### src/rtl/decode_stage_pkg.sv
// Shared decode-stage types: op classes, RV32I major opcodes and the reset level.
package decode_stage_pkg;

    localparam logic RESET = 1'b0;

    typedef enum logic [3:0] {
        OP_ILLEGAL = 4'd0,
        OP_LUI     = 4'd1,
        OP_AUIPC   = 4'd2,
        OP_JAL     = 4'd3,
        OP_JALR    = 4'd4,
        OP_BRANCH  = 4'd5,
        OP_LOAD    = 4'd6,
        OP_STORE   = 4'd7,
        OP_ALU_I   = 4'd8,
        OP_ALU_R   = 4'd9,
        OP_SYSTEM  = 4'd10
    } op_class_t;

    localparam logic [6:0] OPCODE_LUI    = 7'b0110111;
    localparam logic [6:0] OPCODE_AUIPC  = 7'b0010111;
    localparam logic [6:0] OPCODE_JAL    = 7'b1101111;
    localparam logic [6:0] OPCODE_JALR   = 7'b1100111;
    localparam logic [6:0] OPCODE_BRANCH = 7'b1100011;
    localparam logic [6:0] OPCODE_LOAD   = 7'b0000011;
    localparam logic [6:0] OPCODE_STORE  = 7'b0100011;
    localparam logic [6:0] OPCODE_ALU_I  = 7'b0010011;
    localparam logic [6:0] OPCODE_ALU_R  = 7'b0110011;
    localparam logic [6:0] OPCODE_SYSTEM = 7'b1110011;

endpackage

### src/rtl/decode_stage_decoder.sv
// Purely combinational RV32I field decoder: op class, register fields, usage flags, immediate.
module rv32i_decoder
    import decode_stage_pkg::*;
#(
    parameter int XLEN       = 32,
    parameter int REG_ADDR_W = 5
) (
    input  logic [31:0]           instr,
    output op_class_t             op,
    output logic [9:0]            funct,
    output logic [REG_ADDR_W-1:0] rd,
    output logic [REG_ADDR_W-1:0] rs1,
    output logic [REG_ADDR_W-1:0] rs2,
    output logic                  rs1_used,
    output logic                  rs2_used,
    output logic                  rd_write,
    output logic [XLEN-1:0]       imm
);

    logic        writes_rd;
    logic [31:0] imm32;

    assign funct = {instr[31:25], instr[14:12]};
    assign rs1   = REG_ADDR_W'(instr[19:15]);
    assign rs2   = REG_ADDR_W'(instr[24:20]);

    // Branch and store encodings reuse bits 11:7 as immediate, so rd is only meaningful for writers.
    assign rd       = writes_rd ? REG_ADDR_W'(instr[11:7]) : '0;
    assign rd_write = writes_rd && (instr[11:7] != 5'd0);
    assign imm      = XLEN'($signed(imm32));

    always_comb begin
        op        = OP_ILLEGAL;
        writes_rd = 1'b0;
        rs1_used  = 1'b0;
        rs2_used  = 1'b0;
        imm32     = '0;
        case (instr[6:0])
            OPCODE_LUI: begin
                op        = OP_LUI;
                writes_rd = 1'b1;
                imm32     = {instr[31:12], 12'b0};
            end
            OPCODE_AUIPC: begin
                op        = OP_AUIPC;
                writes_rd = 1'b1;
                imm32     = {instr[31:12], 12'b0};
            end
            OPCODE_JAL: begin
                op        = OP_JAL;
                writes_rd = 1'b1;
                imm32     = {{12{instr[31]}}, instr[19:12], instr[20], instr[30:21], 1'b0};
            end
            OPCODE_JALR: begin
                op        = OP_JALR;
                writes_rd = 1'b1;
                rs1_used  = 1'b1;
                imm32     = {{21{instr[31]}}, instr[30:20]};
            end
            OPCODE_BRANCH: begin
                op       = OP_BRANCH;
                rs1_used = 1'b1;
                rs2_used = 1'b1;
                imm32    = {{20{instr[31]}}, instr[7], instr[30:25], instr[11:8], 1'b0};
            end
            OPCODE_LOAD: begin
                op        = OP_LOAD;
                writes_rd = 1'b1;
                rs1_used  = 1'b1;
                imm32     = {{21{instr[31]}}, instr[30:20]};
            end
            OPCODE_STORE: begin
                op       = OP_STORE;
                rs1_used = 1'b1;
                rs2_used = 1'b1;
                imm32    = {{21{instr[31]}}, instr[30:25], instr[11:7]};
            end
            OPCODE_ALU_I: begin
                op        = OP_ALU_I;
                writes_rd = 1'b1;
                rs1_used  = 1'b1;
                imm32     = {{21{instr[31]}}, instr[30:20]};
            end
            OPCODE_ALU_R: begin
                op        = OP_ALU_R;
                writes_rd = 1'b1;
                rs1_used  = 1'b1;
                rs2_used  = 1'b1;
            end
            OPCODE_SYSTEM: begin
                op        = OP_SYSTEM;
                writes_rd = 1'b1;
                rs1_used  = 1'b1;
                imm32     = {{21{instr[31]}}, instr[30:20]};
            end
            default: ;
        endcase
    end

endmodule

### src/rtl/decode_stage.sv
// RV32I decode stage: operand bypass, pending-write scoreboard, hazard stall and
// a registered valid/ready bundle towards execute.
module decode_stage
    import decode_stage_pkg::*;
#(
    parameter int XLEN       = 32,
    parameter int REG_ADDR_W = 5
) (
    input  logic                  clk,
    input  logic                  rst_n,
    input  logic                  if_valid,
    output logic                  if_ready,
    input  logic [31:0]           if_instr,
    input  logic [XLEN-1:0]       if_pc,
    output logic [REG_ADDR_W-1:0] rf_read1_id,
    output logic [REG_ADDR_W-1:0] rf_read2_id,
    input  logic [XLEN-1:0]       rf_read1_data,
    input  logic [XLEN-1:0]       rf_read2_data,
    input  logic                  wb_write_en,
    input  logic [REG_ADDR_W-1:0] wb_write_id,
    input  logic [XLEN-1:0]       wb_write_data,
    input  logic                  sb_release,
    input  logic [REG_ADDR_W-1:0] sb_release_id,
    input  logic                  flush,
    output logic                  ex_valid,
    input  logic                  ex_ready,
    output logic [XLEN-1:0]       ex_pc,
    output op_class_t             ex_op,
    output logic [9:0]            ex_funct,
    output logic [XLEN-1:0]       ex_rs1_data,
    output logic [XLEN-1:0]       ex_rs2_data,
    output logic [XLEN-1:0]       ex_imm,
    output logic [REG_ADDR_W-1:0] ex_rd,
    output logic                  ex_rd_write
);

    localparam int NUM_REGS = 1 << REG_ADDR_W;

    op_class_t             dec_op;
    logic [9:0]            dec_funct;
    logic [REG_ADDR_W-1:0] dec_rd;
    logic [REG_ADDR_W-1:0] dec_rs1;
    logic [REG_ADDR_W-1:0] dec_rs2;
    logic                  dec_rs1_used;
    logic                  dec_rs2_used;
    logic                  dec_rd_write;
    logic [XLEN-1:0]       dec_imm;

    logic [NUM_REGS-1:0]   pending;
    logic [NUM_REGS-1:0]   pending_next;
    logic                  wb_hit_rs1;
    logic                  wb_hit_rs2;
    logic                  wb_hit_rd;
    logic                  raw_stall;
    logic                  waw_stall;
    logic                  accept;
    logic [XLEN-1:0]       rs1_data;
    logic [XLEN-1:0]       rs2_data;

    rv32i_decoder #(
        .XLEN       (XLEN),
        .REG_ADDR_W (REG_ADDR_W)
    ) u_decoder (
        .instr    (if_instr),
        .op       (dec_op),
        .funct    (dec_funct),
        .rd       (dec_rd),
        .rs1      (dec_rs1),
        .rs2      (dec_rs2),
        .rs1_used (dec_rs1_used),
        .rs2_used (dec_rs2_used),
        .rd_write (dec_rd_write),
        .imm      (dec_imm)
    );

    assign rf_read1_id = dec_rs1;
    assign rf_read2_id = dec_rs2;

    assign wb_hit_rs1 = wb_write_en && (wb_write_id == dec_rs1);
    assign wb_hit_rs2 = wb_write_en && (wb_write_id == dec_rs2);
    assign wb_hit_rd  = wb_write_en && (wb_write_id == dec_rd);

    // A same-cycle writeback both supplies the operand and retires the pending write.
    assign raw_stall = (dec_rs1_used && pending[dec_rs1] && !wb_hit_rs1)
                    || (dec_rs2_used && pending[dec_rs2] && !wb_hit_rs2);
    assign waw_stall = dec_rd_write && pending[dec_rd] && !wb_hit_rd;

    assign if_ready = (rst_n != RESET) && !flush && !raw_stall && !waw_stall
                   && (!ex_valid || ex_ready);
    assign accept   = if_valid && if_ready;

    // The register file does not hardwire x0, so index 0 is forced to zero here.
    always_comb begin
        rs1_data = '0;
        rs2_data = '0;
        if (dec_rs1_used && dec_rs1 != '0) begin
            rs1_data = wb_hit_rs1 ? wb_write_data : rf_read1_data;
        end
        if (dec_rs2_used && dec_rs2 != '0) begin
            rs2_data = wb_hit_rs2 ? wb_write_data : rf_read2_data;
        end
    end

    // Clears are applied first so that a set on the same index in the same cycle wins.
    always_comb begin
        pending_next = pending;
        if (wb_write_en) begin
            pending_next[wb_write_id] = 1'b0;
        end
        if (sb_release) begin
            pending_next[sb_release_id] = 1'b0;
        end
        if (flush && ex_valid && ex_rd_write) begin
            pending_next[ex_rd] = 1'b0;
        end
        if (accept && dec_rd_write) begin
            pending_next[dec_rd] = 1'b1;
        end
        pending_next[0] = 1'b0;
    end

    always_ff @(posedge clk) begin
        if (rst_n == RESET) begin
            pending <= '0;
        end else begin
            pending <= pending_next;
        end
    end

    always_ff @(posedge clk) begin
        if (rst_n == RESET) begin
            ex_valid    <= 1'b0;
            ex_pc       <= '0;
            ex_op       <= OP_ILLEGAL;
            ex_funct    <= '0;
            ex_rs1_data <= '0;
            ex_rs2_data <= '0;
            ex_imm      <= '0;
            ex_rd       <= '0;
            ex_rd_write <= 1'b0;
        end else if (flush) begin
            ex_valid <= 1'b0;
        end else if (accept) begin
            ex_valid    <= 1'b1;
            ex_pc       <= if_pc;
            ex_op       <= dec_op;
            ex_funct    <= dec_funct;
            ex_rs1_data <= rs1_data;
            ex_rs2_data <= rs2_data;
            ex_imm      <= dec_imm;
            ex_rd       <= dec_rd;
            ex_rd_write <= dec_rd_write;
        end else if (ex_ready) begin
            ex_valid <= 1'b0;
        end
    end

endmodule
### config.mk
export PLATFORM = ihp-sg13g2
export DESIGN_NAME = decode_stage
export DESIGN_NICKNAME = d
export VERILOG_FILES = /design/src/rtl/decode_stage_pkg.sv /design/src/rtl/decode_stage_decoder.sv /design/src/rtl/decode_stage.sv
export SDC_FILE = /design/constraint.sdc
export NUM_CORES = 1
export LEC_CHECK = 0
export ABC_AREA = 1
export BUFFER_PORTS_ARGS = -buffer_cell sg13g2_buf_1
export CORE_MARGIN = 20
export CORE_UTILIZATION = 55
export CTS_CLUSTER_DIAMETER = 60
export CTS_CLUSTER_SIZE = 5
export DETAILED_ROUTE_END_ITERATION = 6
export GPL_TIMING_DRIVEN = 0
export PLACE_DENSITY = 0.8
export SLEW_MARGIN = 15
export SYNTH_ARGS = -nofsm -noshare
export SYNTH_HDL_FRONTEND = slang
export SYNTH_SLANG_ARGS = --single-unit
export TNS_END_PERCENT = 1
### constraint.sdc
create_clock -name clk -period 2.7 [get_ports clk]
set_clock_uncertainty 0.1 [all_clocks]
set_input_delay 0.405 -clock clk [delete_from_list [all_inputs] [get_ports clk]]
set_output_delay 0.405 -clock clk [all_outputs]
set_load 0.005 [all_outputs]
**Word level (Yosys, flattened, before mapping)**

Index checks and enable logic that the tools add are counted.

- Register bits: 181
- Input bits: 177
- Output and inout bits: 160
- Logic and storage cells: 117

- Order comparisons: 10
- Equality and inequality tests: 13
- Multiplexer cells: 30
- Bitwise logic cells: 9
- Reduce and logical (&&, ||, !) cells: 44

Operator list:

| kind | count |
|---|---|
| 32-bit 2-to-1 mux | 8 |
| 32-bit one-hot mux with 5 select lines | 1 |
| 32-bit bitwise AND | 3 |
| 32-bit inverter | 3 |
| 4-bit one-hot mux with 10 select lines | 1 |
| 5-bit by 6-bit < comparator with 1-bit output (second input constant) | 6 |
| 32-bit OR | 1 |
| 7-bit equality test (second input constant) | 4 |
| 1-bit logical AND | 24 |
| 7-bit by 6-bit equality test with 1-bit output (second input constant) | 3 |
| 1-bit demux with 5-bit select | 4 |
| 5-bit by 1-bit >= comparator with 1-bit output (second input constant) | 4 |
| 1-bit binary-select mux with 5-bit select | 3 |
| 5-bit equality test | 3 |
| 5-bit nonzero test | 3 |
| 7-bit by 5-bit equality test with 1-bit output (second input constant) | 2 |
| 1-bit 2-to-1 mux | 12 |
| 8-bit OR reduction | 1 |
| 7-bit by 2-bit equality test with 1-bit output (second input constant) | 1 |
| 1-bit zero test | 7 |
| 7-bit OR reduction | 1 |
| 5-bit 2-to-1 mux | 1 |
| 2-bit OR reduction | 2 |
| 4-bit OR reduction | 1 |
| other kinds (5) | 7 |

**Logic depth before layout (Yosys ltp)**

Gate-level depths: netlist (run 1).

- Depth after elaboration: 14
- Depth in mapped cells: 26
- Depth with buffers taken out: 21

**Cells and area by module**

Synthesis (run 1) repeated with hierarchy kept, for this count alone.

- Cells, all modules: 1639
- Area, all modules: 22140.7 sq um

By module, submodules not included:

| module | instances | cells an instance | area each (sq um) | sequential area each (sq um) |
|---|---|---|---|---|
| decode_stage | 1 | 1492 | 20917.9 | 8818.0 |
| rv32i_decoder | 1 | 147 | 1222.9 | 0.0 |

**Least setup slack after synthesis (run 1)**

No wires, ideal clock.

- Kind: input to register
- From: input port if_instr[6]
- To: register ex_rs1_data[19]
- Library setup time: 0.128 ns
- Arrival time: 1.985 ns
- Required time: 2.472 ns
- Setup slack: 0.487 ns
- Stages: 24
- Buffers on the path: 6
- Path through: buf_8 inv_4 nor3_2 nand2_2 nand2_2 nor2_2 nand2_2 nand2b_2 buf_4 nand2_1 nor2b_2 nand2_1 nand2_1 nand2_1 nor2_2 nand2_2 nand2_2 nand3_1 buf_8 buf_16 buf_16 buf_16 a21oi_2 nor3_2

- Cells in the longest elaborated chain, start to end: 13
- Elaborated cells between the ends (all ways): 39
- Those cells by class: eq/ne: 11; mux: 7; reduce/logical: 21

Ends and longest elaborated chain:

| element | RTL line | source |
|---|---|---|
| from (decl) | decode_stage.sv:13 | `input logic [31:0] if_instr,` |
| 7-bit by 6-bit equality test with 1-bit output (tied with other cells) | decode_stage_decoder.sv:38 | `case (instr[6:0])` |
| 8-bit OR reduction (no line) | - |  |
| 1-bit 2-to-1 mux | decode_stage_decoder.sv:38 |  |
| 5-bit 2-to-1 mux | decode_stage_decoder.sv:28 | `assign rd = writes_rd ? REG_ADDR_W'(instr[11:7]) : '0;` |
| 1-bit binary-select mux with 5-bit select / 5-bit equality test (equally long branches) | decode_stage.sv:86, decode_stage.sv:81 |  |
| 1-bit 2-to-1 mux (not written as such) / 1-bit logical AND (equally long branches) | decode_stage.sv:86, decode_stage.sv:81 |  |
| 1-bit logical AND / 1-bit zero test (equally long branches) | decode_stage.sv:86 | `assign waw_stall = dec_rd_write && pending[dec_rd] && !wb_hit_rd;` |
| 1-bit logical AND | decode_stage.sv:86 |  |
| 1-bit zero test | decode_stage.sv:88 | `assign if_ready = (rst_n != RESET) && !flush && !raw_stall && !waw_stall` |
| 1-bit logical AND | decode_stage.sv:88 |  |
| 1-bit logical AND | decode_stage.sv:89 | `&& (!ex_valid \|\| ex_ready);` |
| 1-bit logical AND | decode_stage.sv:90 | `assign accept = if_valid && if_ready;` |
| 2-bit AND reduction (no line) | - |  |
| to (signal assigned) | decode_stage.sv:148 | `ex_rs1_data <= rs1_data;` |
| to (decl) | decode_stage.sv:30 | `output logic [XLEN-1:0] ex_rs1_data,` |

Several ways; a longest one is shown, not always the timed one. The select of a mux whose other input is x is not followed.
A chain may end at the register's enable or synchronous reset.

**Worst setup path after layout (run 1)**

- From: input port if_instr[4]
- To: register ex_rd[2]

- Cells in the longest elaborated chain, start to end: 13
- Elaborated cells between the ends (all ways): 37
- Those cells by class: eq/ne: 11; mux: 6; reduce/logical: 20

Ends and longest elaborated chain:

| element | RTL line | source |
|---|---|---|
| 7-bit by 6-bit equality test with 1-bit output (tied with other cells) | decode_stage_decoder.sv:38 |  |
| 8-bit OR reduction (no line) | - |  |
| 1-bit 2-to-1 mux | decode_stage_decoder.sv:38 |  |
| 5-bit 2-to-1 mux | decode_stage_decoder.sv:28 |  |
| 1-bit binary-select mux with 5-bit select / 5-bit equality test (equally long branches) | decode_stage.sv:86, decode_stage.sv:81 |  |
| 1-bit 2-to-1 mux (not written as such) / 1-bit logical AND (equally long branches) | decode_stage.sv:86, decode_stage.sv:81 |  |
| 1-bit logical AND / 1-bit zero test (equally long branches) | decode_stage.sv:86 |  |
| 1-bit logical AND | decode_stage.sv:86 |  |
| 1-bit zero test | decode_stage.sv:88 |  |
| 1-bit logical AND | decode_stage.sv:88 |  |
| 1-bit logical AND | decode_stage.sv:89 |  |
| 1-bit logical AND | decode_stage.sv:90 |  |
| 2-bit AND reduction (no line) | - |  |
| to (signal assigned) | decode_stage.sv:151 | `ex_rd <= dec_rd;` |
| to (decl) | decode_stage.sv:33 | `output logic [REG_ADDR_W-1:0] ex_rd,` |

Several ways; a longest one is shown, not always the timed one. The select of a mux whose other input is x is not followed.

==> results of run 1 <==
==> flip-flops by register name, summed over array words and instances, names as in the netlist <==
name / cells
ex_funct: 10
ex_imm: 32
ex_op: 4
ex_pc: 32
ex_rd: 5
ex_rd_write: 1
ex_rs1_data: 32
ex_rs2_data: 32
ex_valid: 1
pending: 31
==> routing by layer <==
metal	wire length [µm]	part of all wire (%)	vias up	track usage (%)
Metal5	283	0.43	-	0
Metal4	6160	9.3	41	1.52
Metal3	28900	44	809	22.8
Metal2	30500	46	6069	35.0
Metal1	-	-	6478	-
==> stage by stage <==
step	utilization, %	power (mW)	setup WS [ns]	area [µm²]
6_report	72.1	7.12	0.0924	28600
2_1_floorplan	-	4.17	0.487	23700
5_1_grt	72.1	7.31	-0.0308	28600
3_5_place_dp	67.4	4.43	-1.56	26700
3_3_place_gp	65.8	4.38	0.0299	26100
4_1_cts	71.6	7.11	0.0131	28400
==> cell usage in the layout (no fill, tap or decap), drive strengths merged <==
master	synthesis	routed
xor2	5	5
and3	1	1
nor3	106	106
nor2	153	153
inv	186	198
o21ai	161	161
tiehi	1	180
nor2b	70	70
and2	6	6
xnor2	4	4
a221oi	4	4
dfrbpq	180	180
nand2	246	246
nand4	13	13
mux2	1	1
nand2b	27	27
a22oi	17	17
nor4	3	3
a21oi	202	202
buf	124	601
nand3	83	83
==> critical path: cells and delay by family <==
family	cells	cell delay [ns]
compound gates	2	0.29
simple gates	15	1.02
buf+inv	10	1.03
==> worst min-delay path by stage <==
stage / endpoint / start / slack (ns) / depth (start not counted)
after floorplan: ex_pc[23] / ex_pc[23] / 0.18 / 2
after global placement: ex_pc[7] / ex_pc[7] / 0.18 / 2
after detailed placement: ex_imm[14] / ex_imm[14] / 0.18 / 2
after CTS: ex_funct[8] / if_instr[30] / 0.09 / 3
after global routing: ex_funct[8] / if_instr[30] / 0.09 / 3
final: ex_funct[8] / if_instr[30] / 0.12 / 3
==> logic make-up (layout without fill, tap and decap cells) <==
family	after synthesis	after routing	synth area share, %
AO/OA/AOI/OAI	384	384	18.0
XOR/XNOR	9	9	0.583
other	1	180	0.0324
AND/OR/NAND/NOR	708	708	29.0
multiplexers	1	1	0.0809
buffers and inverters	310	799	13.0
flip-flops	180	180	39.3
==> area by class of cell <==
| class | count | area (µm²) |
|---|---|---|
| Fill cell | 1945 | 11000 |
| Multi-Input combinational cell | 1102 | 10700 |
| Sequential cell | 180 | 8820 |
| Timing Repair Buffer | 429 | 3280 |
| Buffer | 123 | 1870 |
| Clock buffer | 49 | 1500 |
| Tie cell | 180 | 1310 |
| Inverter | 186 | 1050 |
| Clock inverter | 12 | 65.3 |
==> power by group through the flow <==
stage | sequential [mW] | combinational [mW] | clock (mW)
4_1_cts | 3.74 | 0.656 | 2.71
2_1_floorplan | 3.77 | 0.394 | 0
5_1_grt | 3.75 | 0.738 | 2.83
3_3_place_gp | 3.77 | 0.609 | 0
6_report | 3.74 | 0.678 | 2.70
3_5_place_dp | 3.78 | 0.649 | 0
==> timing repair <==
action / CTS / global route
gates resized for setup: 22 / 29
endpoints found under the setup margin: 149 / 138
hold buffers: 0 / 0
pin swaps: 2 / 8
setup buffers: 3 / 12
==> results by stage, run 1 <==
Run status:
- The flow ran to the end, but the final reports show violations.
- The checks that failed: fanout limit.

Pwr:
- Of the total power, registers draw 52.5%.
- In this run the static leakage power is 860 nW.
- The highest ir drop seen on vdd is 0.0138 V.
- In this run the power density over the cells is 249 nW/µm².
- The internal portion of the total power is 5.75 mW.
- In this run, the clock network consumes 37.9% of the power.
- The net load switching power is 1.37 mW.
- Combinational cells account for 9.5% of the total power.
- In this run switching power makes up 19.2% of total power.

Routing:
- The residual antenna-violating net count after detailed routing is 0.
- The first-pass detailed-route iteration total is 5.
- The per-cell routed wire length is 29.1 µm.
- Using the TritonRoute via totals, the vias-per-cell ratio works out to 5.93.
- After detailed routing, the number of remaining DRC violations is 0.
- The total routed wirelength is 65900 µm.
- Detailed routing inserted a total of 13400 vias.
- The number of DRC violations after detailed-routing iteration 0 is 1072.

Synth:
- The share of the Yosys chip area taken by registers is 39.3%.
- Sorting the synthesized cells by how often they occur yields 223 x sg13g2_nand2_1, 180 x sg13g2_dfrbpq_1, 177 x sg13g2_inv_1.
- The cell type contributing the most total cell area after synthesis is sg13g2_dfrbpq_1.
- The top-area cell type share of the netlist area is 39.3%.
- The total number of yosys warnings is 1.
- Counting distinct cell types in the post-synthesis netlist gives 33.
- The synthesized flop and latch total is 180.
- By area the synthesized netlist is led by sg13g2_dfrbpq_1 39%, sg13g2_nand2_1 7.2%, sg13g2_o21ai_1 6.5%.
- The predominant post-synthesis flop cell is sg13g2_dfrbpq_1.
- The cell area that synthesis handed to floorplanning was 22400 µm².
- After technology mapping, the gate count stands at 1593.
- The synthesized area divided by synthesized cell count is 14.1 µm².
- The most numerous cell in the Yosys netlist is sg13g2_nand2_1.

GRT:
- The number of antenna violations at the first check in global routing is 0.
- The largest net degree at the start of global routing is 17.
- For this run the aggregate overflow at the end of global routing stands at 0.
- The first global-routing pass estimated 96300 µm of wire.
- Global routing used 14.5% of the available tracks across all layers.
- The via count of the first global-routing pass is 12900.

Die:
- The die is 242 µm wide.
- In this run the vertical extent of the chip is 242 µm.
- The die covers 58500 µm².
- Across the placement rows, the number of tap cells is 0.
- The core footprint is 39600 µm².
- The floorplan has 52 rows.
- The starting density of the core is 56.6%.
- The number of ports placed on the die boundary is 337.

Critical path:
- The worst setup path is captured at a flop.
- Among the stages of the critical path, the cell type that occurs most often is sg13g2_nand2_2.
- Data on the critical path arrives at its endpoint at 2.75 ns.
- The most critical setup path has its endpoint at ex_rd[2].
- In this run the worst setup path begins at if_instr[4].
- In this run the critical register-to-register path is launched from pending[11].
- STA classifies the critical path startpoint as a primary input.
- On the critical path, the stage with the largest delay is an instance of sg13g2_o21ai_1.
- The worst-case register-to-register setup slack is 0.55 ns.
- For the worst flop-to-flop path, the logic depth is 16.
- The largest single stage delay on the critical path is 0.22 ns.
- The endpoint required time on the critical path is 2.84 ns.
- The largest fanout of any net on the critical path is 8.
- The path type of the worst setup path is in2reg.
- The reg-to-reg endpoint is ex_rd[2].

Clock tree:
- The level count of the clock H-tree is 5.
- Clock tree synthesis found a total of 180 sinks.
- TritonCTS built the clock tree.
- The number of buffers added by the clock tree synthesis step is 49.
- The clock insertion delay at the later pin of the skew report is 0.38 ns.
- CTS placed an instance of sg13g2_buf_8 at the clock tree root.
- No sink is reached through more buffers than the 3 on the longest clock path.
- The clock-pin transition on the worst setup and hold timing paths is 0.03 ns.

STA:
- Measured against its own limit, the worst slew margin works out to 74.2%.
- The final critical path takes up 96.6% of the cycle.
- The final count of hold timing violations is 0.
- The slew at the pin closest to its max-slew limit is 0.646 ns.
- The final period demand of the worst path is 2.61 ns.
- The tightest hold path in the finished design has a slack of 0.121 ns.
- The achievable clock frequency is 383 MHz.
- After routing, the total negative slack on setup checks comes to 0 ns.
- The number of max-fanout violations in the final report came to 1.
- The final-report setup violation count is 0.
- The final count of pins violating max slew came to 0.

Layout:
- The number of antenna diodes in the final layout is 0.
- For this run, the number of standard cells in the final layout without fillers is 2261.
- The area growth from synthesis to layout is 27.5%.
- The final layout contains 2428 nets.
- The ratio of cells with drive above 1 in the final layout is 17.2%.

Flow run:
- The number of maximum-capacitance constraint violations is 0.

Placed design:
- In this run the tool buffered the top-level ports with 322 buffer cells.
- Summed over all nets, the half-perimeter wirelength after detailed placement is 53600 µm.
- Routability-driven placement finished with a final weighted congestion of 0.604.
- The placed instance count is 2186.

Hold path:
- The min-delay analysis places its worst path in the category in2reg.
Note: power is estimated with default switching activity, not from simulation.
==> run 2: changes to the inputs <==
- SYNTH_HIERARCHICAL: default -> 1
==> run 2 against run 1 <==
Effect of this change:
- final area increased by 6.7%
- die area decreased by 1.0%
- via count increased by 9.2%
- sequential power increased by 1%
- first-iteration DRC count increased by 33%
- register-to-register slack improved by 0.12 ns
- setup slack got worse by 0.34 ns
- flip-flop and latch count unchanged
- synthesized cell count increased by 2.9%
- critical endpoint is now if_ready
- maximum frequency decreased by 12%
- the run ends with DRC, fanout limit, setup timing unresolved
- combinational power increased by 22%
- critical path type is now in2out
- count of clock-buffer cells in the layout unchanged
==> results by stage, run 2 <==
Die:
- The core footprint came to 39300 µm² (-0.71%).
- The standard-cell row count is 52 (unchanged).
- The number of well taps was 0 (unchanged).
- The vertical die dimension was 241 µm (-0.52%).
- The starting density of the core is 56.3% (-0.30 points).
- The die footprint came to 57900 µm² (-1.0%).
- The horizontal extent of the die was 241 µm (-0.52%).
- The number of ports placed on the die boundary is 337 (unchanged).

STA:
- The final critical-path share of the clock period is 109% (+13 points).
- The final hold slack was 0.112 ns (-0.00870 ns).
- The final count of pins violating max slew is 0 (unchanged).
- The slew at the pin closest to its max-slew limit is 0.864 ns (+0.218 ns).
- Setup repair after global routing could not meet its margin everywhere.
- The number of max-fanout violations in the final report is 1 (unchanged).
- The setup slack after layout is -0.251 ns (-0.343 ns).
- The achievable clock frequency came to 339 MHz (-12%).
- The final count of hold timing violations is 0 (unchanged).
- The worst max-slew margin expressed relative to the limit is 65.6% (-8.7 points).
- The final-report setup violation count is 145 (+145).
- The final period demand of the worst path was 2.95 ns (+0.343 ns).

GRT:
- The total overflow reported by the global router is 0 (unchanged).
- The via count of the first global-routing pass is 13900 (+7.7%).
- The largest net degree at the start of global routing is 17 (unchanged).
- The total routing usage reported by global routing is 15.7% (+1.2 points).
- The number of antenna violations at the first check in global routing was 0 (unchanged).
- The first-pass GRT wire length is 104000 µm (+7.8%).

Routing:
- The total length of routed Metal4 wires is 8460 µm (+37%).
- The routed length on Metal3 is 30400 µm (+5.2%).
- The number of DRC violations after detailed-routing iteration 0 is 1426 (+33%).
- The total routed wirelength is 72800 µm (+11%).
- The via density per instance is 6.13 (+3.4%).
- The via count of the routed design came to 14600 (+9.2%).
- The first-pass detailed-route iteration total came to 7 (+2).
- The post-route Metal2 wirelength is 33500 µm (+10%).
- The per-cell routed wire length is 30.5 µm (+4.6%).
- The remaining routing DRC violations is 3 (+3).
- The residual antenna-violating net count after detailed routing was 0 (unchanged).

Synth:
- After synthesis, the cell types taking the most area are sg13g2_dfrbpq_1 40%, sg13g2_nor2_1 15%, sg13g2_nor3_2 8.8%.
- The most numerous cell in the Yosys netlist is sg13g2_nor2_1.
- The post-synthesis cell type count is 31 (-6.1%).
- Of all cell types, the one taking the most synthesized area is sg13g2_dfrbpq_1.
- The number of instances in the synthesized netlist was 1639 (+2.9%).
- The synthesized flop and latch total is 180 (unchanged).
- The share of the yosys chip area belonging to registers was 39.8% (+0.50 points).
- The simple-gate area share of the yosys netlist is 46.0% (+17 points).
- After synthesis, the largest family of logic cells by area is simple AND/OR/NAND/NOR gates.
- The synthesized area divided by synthesized cell count is 13.5 µm² (-4.0%).
- The area fraction in compound gates after synthesis was 4.01% (-14 points).
- The multiplexer fraction of the synthesized cell area is 0% (-0.081 points).
- The predominant post-synthesis flop cell is sg13g2_dfrbpq_1.
- The total number of yosys warnings is 4 (+3).
- The top-area cell type share of the netlist area came to 39.8% (+0.50 points).
- In the synthesized netlist, the cells that appear most often are 461 x sg13g2_nor2_1, 197 x sg13g2_nand2_1, 180 x sg13g2_dfrbpq_1.
- The netlist area before placement is 22100 µm² (-1.2%).
- The share of the synthesized netlist area taken by xor and xnor gates came to 0.524% (-0.058 points).

Critical path:
- The largest fanout of any net on the critical path is 4 (-4).
- The worst setup path is captured at a primary output.
- The data arrival time at the worst-slack endpoint is 2.45 ns (-0.30 ns).
- The endpoint required time on the critical path was 2.19 ns (-0.65 ns).
- The worst reg-to-reg path cell count is 21 (+5).
- The worst setup path is launched from a primary input.
- By startpoint and endpoint, the worst setup path is classified as in2out.

Clock tree:
- The level count of the clock H-tree was 5 (unchanged).
- The clock insertion delay at the later pin of the skew report is 0.38 ns (about the same).
- The clock-pin transition on the worst setup and hold timing paths was 0.03 ns (about the same).
- TritonCTS built the clock tree.
- The number of sinks handled by clock tree synthesis is 180 (unchanged).
- The number of buffers added by the clock tree synthesis step is 49 (unchanged).
- The maximum clock path buffer count is 3 (unchanged).
- CTS placed an instance of sg13g2_buf_8 at the clock tree root.

Placed design:
- The placed wire-length estimate after detailed placement is 53000 µm (-1.1%).
- The final RePlAce weighted congestion was 0.601 (-0.48%).
- The count of input and output buffers is 330 (+2.5%).

Flow run:
- The number of maximum-capacitance constraint violations is 0 (unchanged).

Hold path:
- The min-delay analysis places its worst path in the category in2reg.
- The hold-critical path depth is 3 (unchanged).

Pwr:
- The portion of total power attributed to combinational logic was 11.3% (+1.8 points).
- The power density relative to cell area is 240 nW/µm² (-3.8%).
- The internal cell power is 5.85 mW (+1.8%).
- The fraction of power spent switching nets is 20.0% (+0.72 points).
- The static leakage is 791 nW (-8.1%).
- The net load switching power was 1.46 mW (+6.5%).
- The clock network power share is 37.0% (-0.9 points).
- The overall power consumption is 7.31 mW (+2.7%).
- The highest ir drop seen on vdd came to 0.00855 V (-38%).
- The sequential fraction of design power is 51.7% (-0.8 points).

Layout:
- The final net count is 2556 (+5.3%).
- The most common cell after layout, fill and taps aside is sg13g2_buf_1.
- The relative area change from synthesis to final layout is 37.8%.
- The number of antenna repair diodes is 0 (unchanged).
- The ratio of cells with drive above 1 in the final layout was 20.4% (+3.2 points).
- The share of the core filled with cells in the final layout is 77.5% (+5.4 points).
- In the layout the commonest cells are 529 x sg13g2_buf_1, 379 x sg13g2_nor2_1, 187 x sg13g2_nand2_1.

Run status:
- The checks that failed: DRC, fanout limit, setup timing.
- The flow ran to the end, but the final reports show violations.
-- run 2: timing repair --
| action | CTS | global route |
|---|---|---|
| hold endpoints to repair | 0 | 0 |
| pin swaps | 21 | 19 |
| gates resized for setup | 107 | 194 |
| setup buffers | 100 | 13 |
| hold buffers | 0 | 0 |
| setup endpoints to repair | 181 | 176 |
-- run 2: metrics by stage --
step / std cells / area (µm²) / setup TNS, ns / setup slack [ns]
floorplan: 1818 / 23400 / 0 / 0.165
global placement: 2148 / 25800 / -98.49 / -0.615
detailed placement: 2242 / 26500 / -246.80 / -1.69
CTS: 2402 / 29400 / -0.227 / -0.117
global route: 2389 / 30500 / -24.60 / -0.311
finish: 2389 / 30500 / -16.79 / -0.251
-- run 2: layer usage --
| metal | global-route usage [%] | part of all wire, % |
|---|---|---|
| Metal2 | 37.8 | 46 |
| Metal3 | 24.0 | 42 |
| Metal4 | 2.87 | 12 |
| Metal5 | 0.0774 | 0.49 |
-- run 2: final timing paths --
path / startpoint / end / slack (ns)
setup / recovery: if_instr[1] / if_ready / -0.25
hold / removal: if_pc[22] / ex_pc[22] / 0.11
setup reg to reg: pending[8] / ex_rs1_data[29] / 0.67
hold reg to reg: ex_rs2_data[19] / ex_rs2_data[19] / 0.21
-- run 2: final cells by class --
cell class,count,area (µm²)
multi-input combinational,1237,11700
fill,1664,8830
sequential,180,8820
timing repair buffer,511,4900
buffer,136,1730
clock buffer,49,1500
tie,180,1310
inverter,84,504
clock inverter,12,65.3
-- run 2: cells by family (layout without fill, tap and decap cells) --
group / after synthesis / after routing
and+or+nand+nor: 1134 / 1134
xor gates and xnor gates: 8 / 8
other: 1 / 180
AOI/OAI and AO/OA: 95 / 95
buffers and inverters: 221 / 792
DFF: 180 / 180
-- run 2: worst max-delay path: stages --
cell and delay [ns]:
sg13g2_buf_8 0.06, sg13g2_nand2_2 0.05, sg13g2_buf_2 0.08, sg13g2_nor3_2 0.06, sg13g2_nand2_2 0.06, sg13g2_nand2_2 0.09
sg13g2_buf_8 0.10, sg13g2_nor4_2 0.23, sg13g2_nor2b_2 0.11, sg13g2_buf_8 0.10, sg13g2_buf_16 0.07, sg13g2_nand2_2 0.05
sg13g2_buf_8 0.09, sg13g2_buf_16 0.06, sg13g2_nor2_2 0.03, sg13g2_nor2_2 0.07, sg13g2_nand2_2 0.06, sg13g2_nand2_2 0.04
sg13g2_nand2_2 0.06, sg13g2_nor2_2 0.07, sg13g2_nand2_2 0.06, sg13g2_nand2_2 0.05, sg13g2_nand2_2 0.05, sg13g2_nor3_2 0.10
sg13g2_buf_8 0.11, sg13g2_buf_16 0.07, sg13g2_buf_8 0.06
-- run 2: power groups by stage --
stage | combinational, mW | clock, mW | sequential (mW)
after floorplan | 0.385 | 0 | 3.81
after global placement | 0.629 | 0 | 3.80
after detailed placement | 0.672 | 0 | 3.81
after CTS | 0.724 | 2.69 | 3.78
after global routing | 0.894 | 2.82 | 3.78
final | 0.830 | 2.71 | 3.78
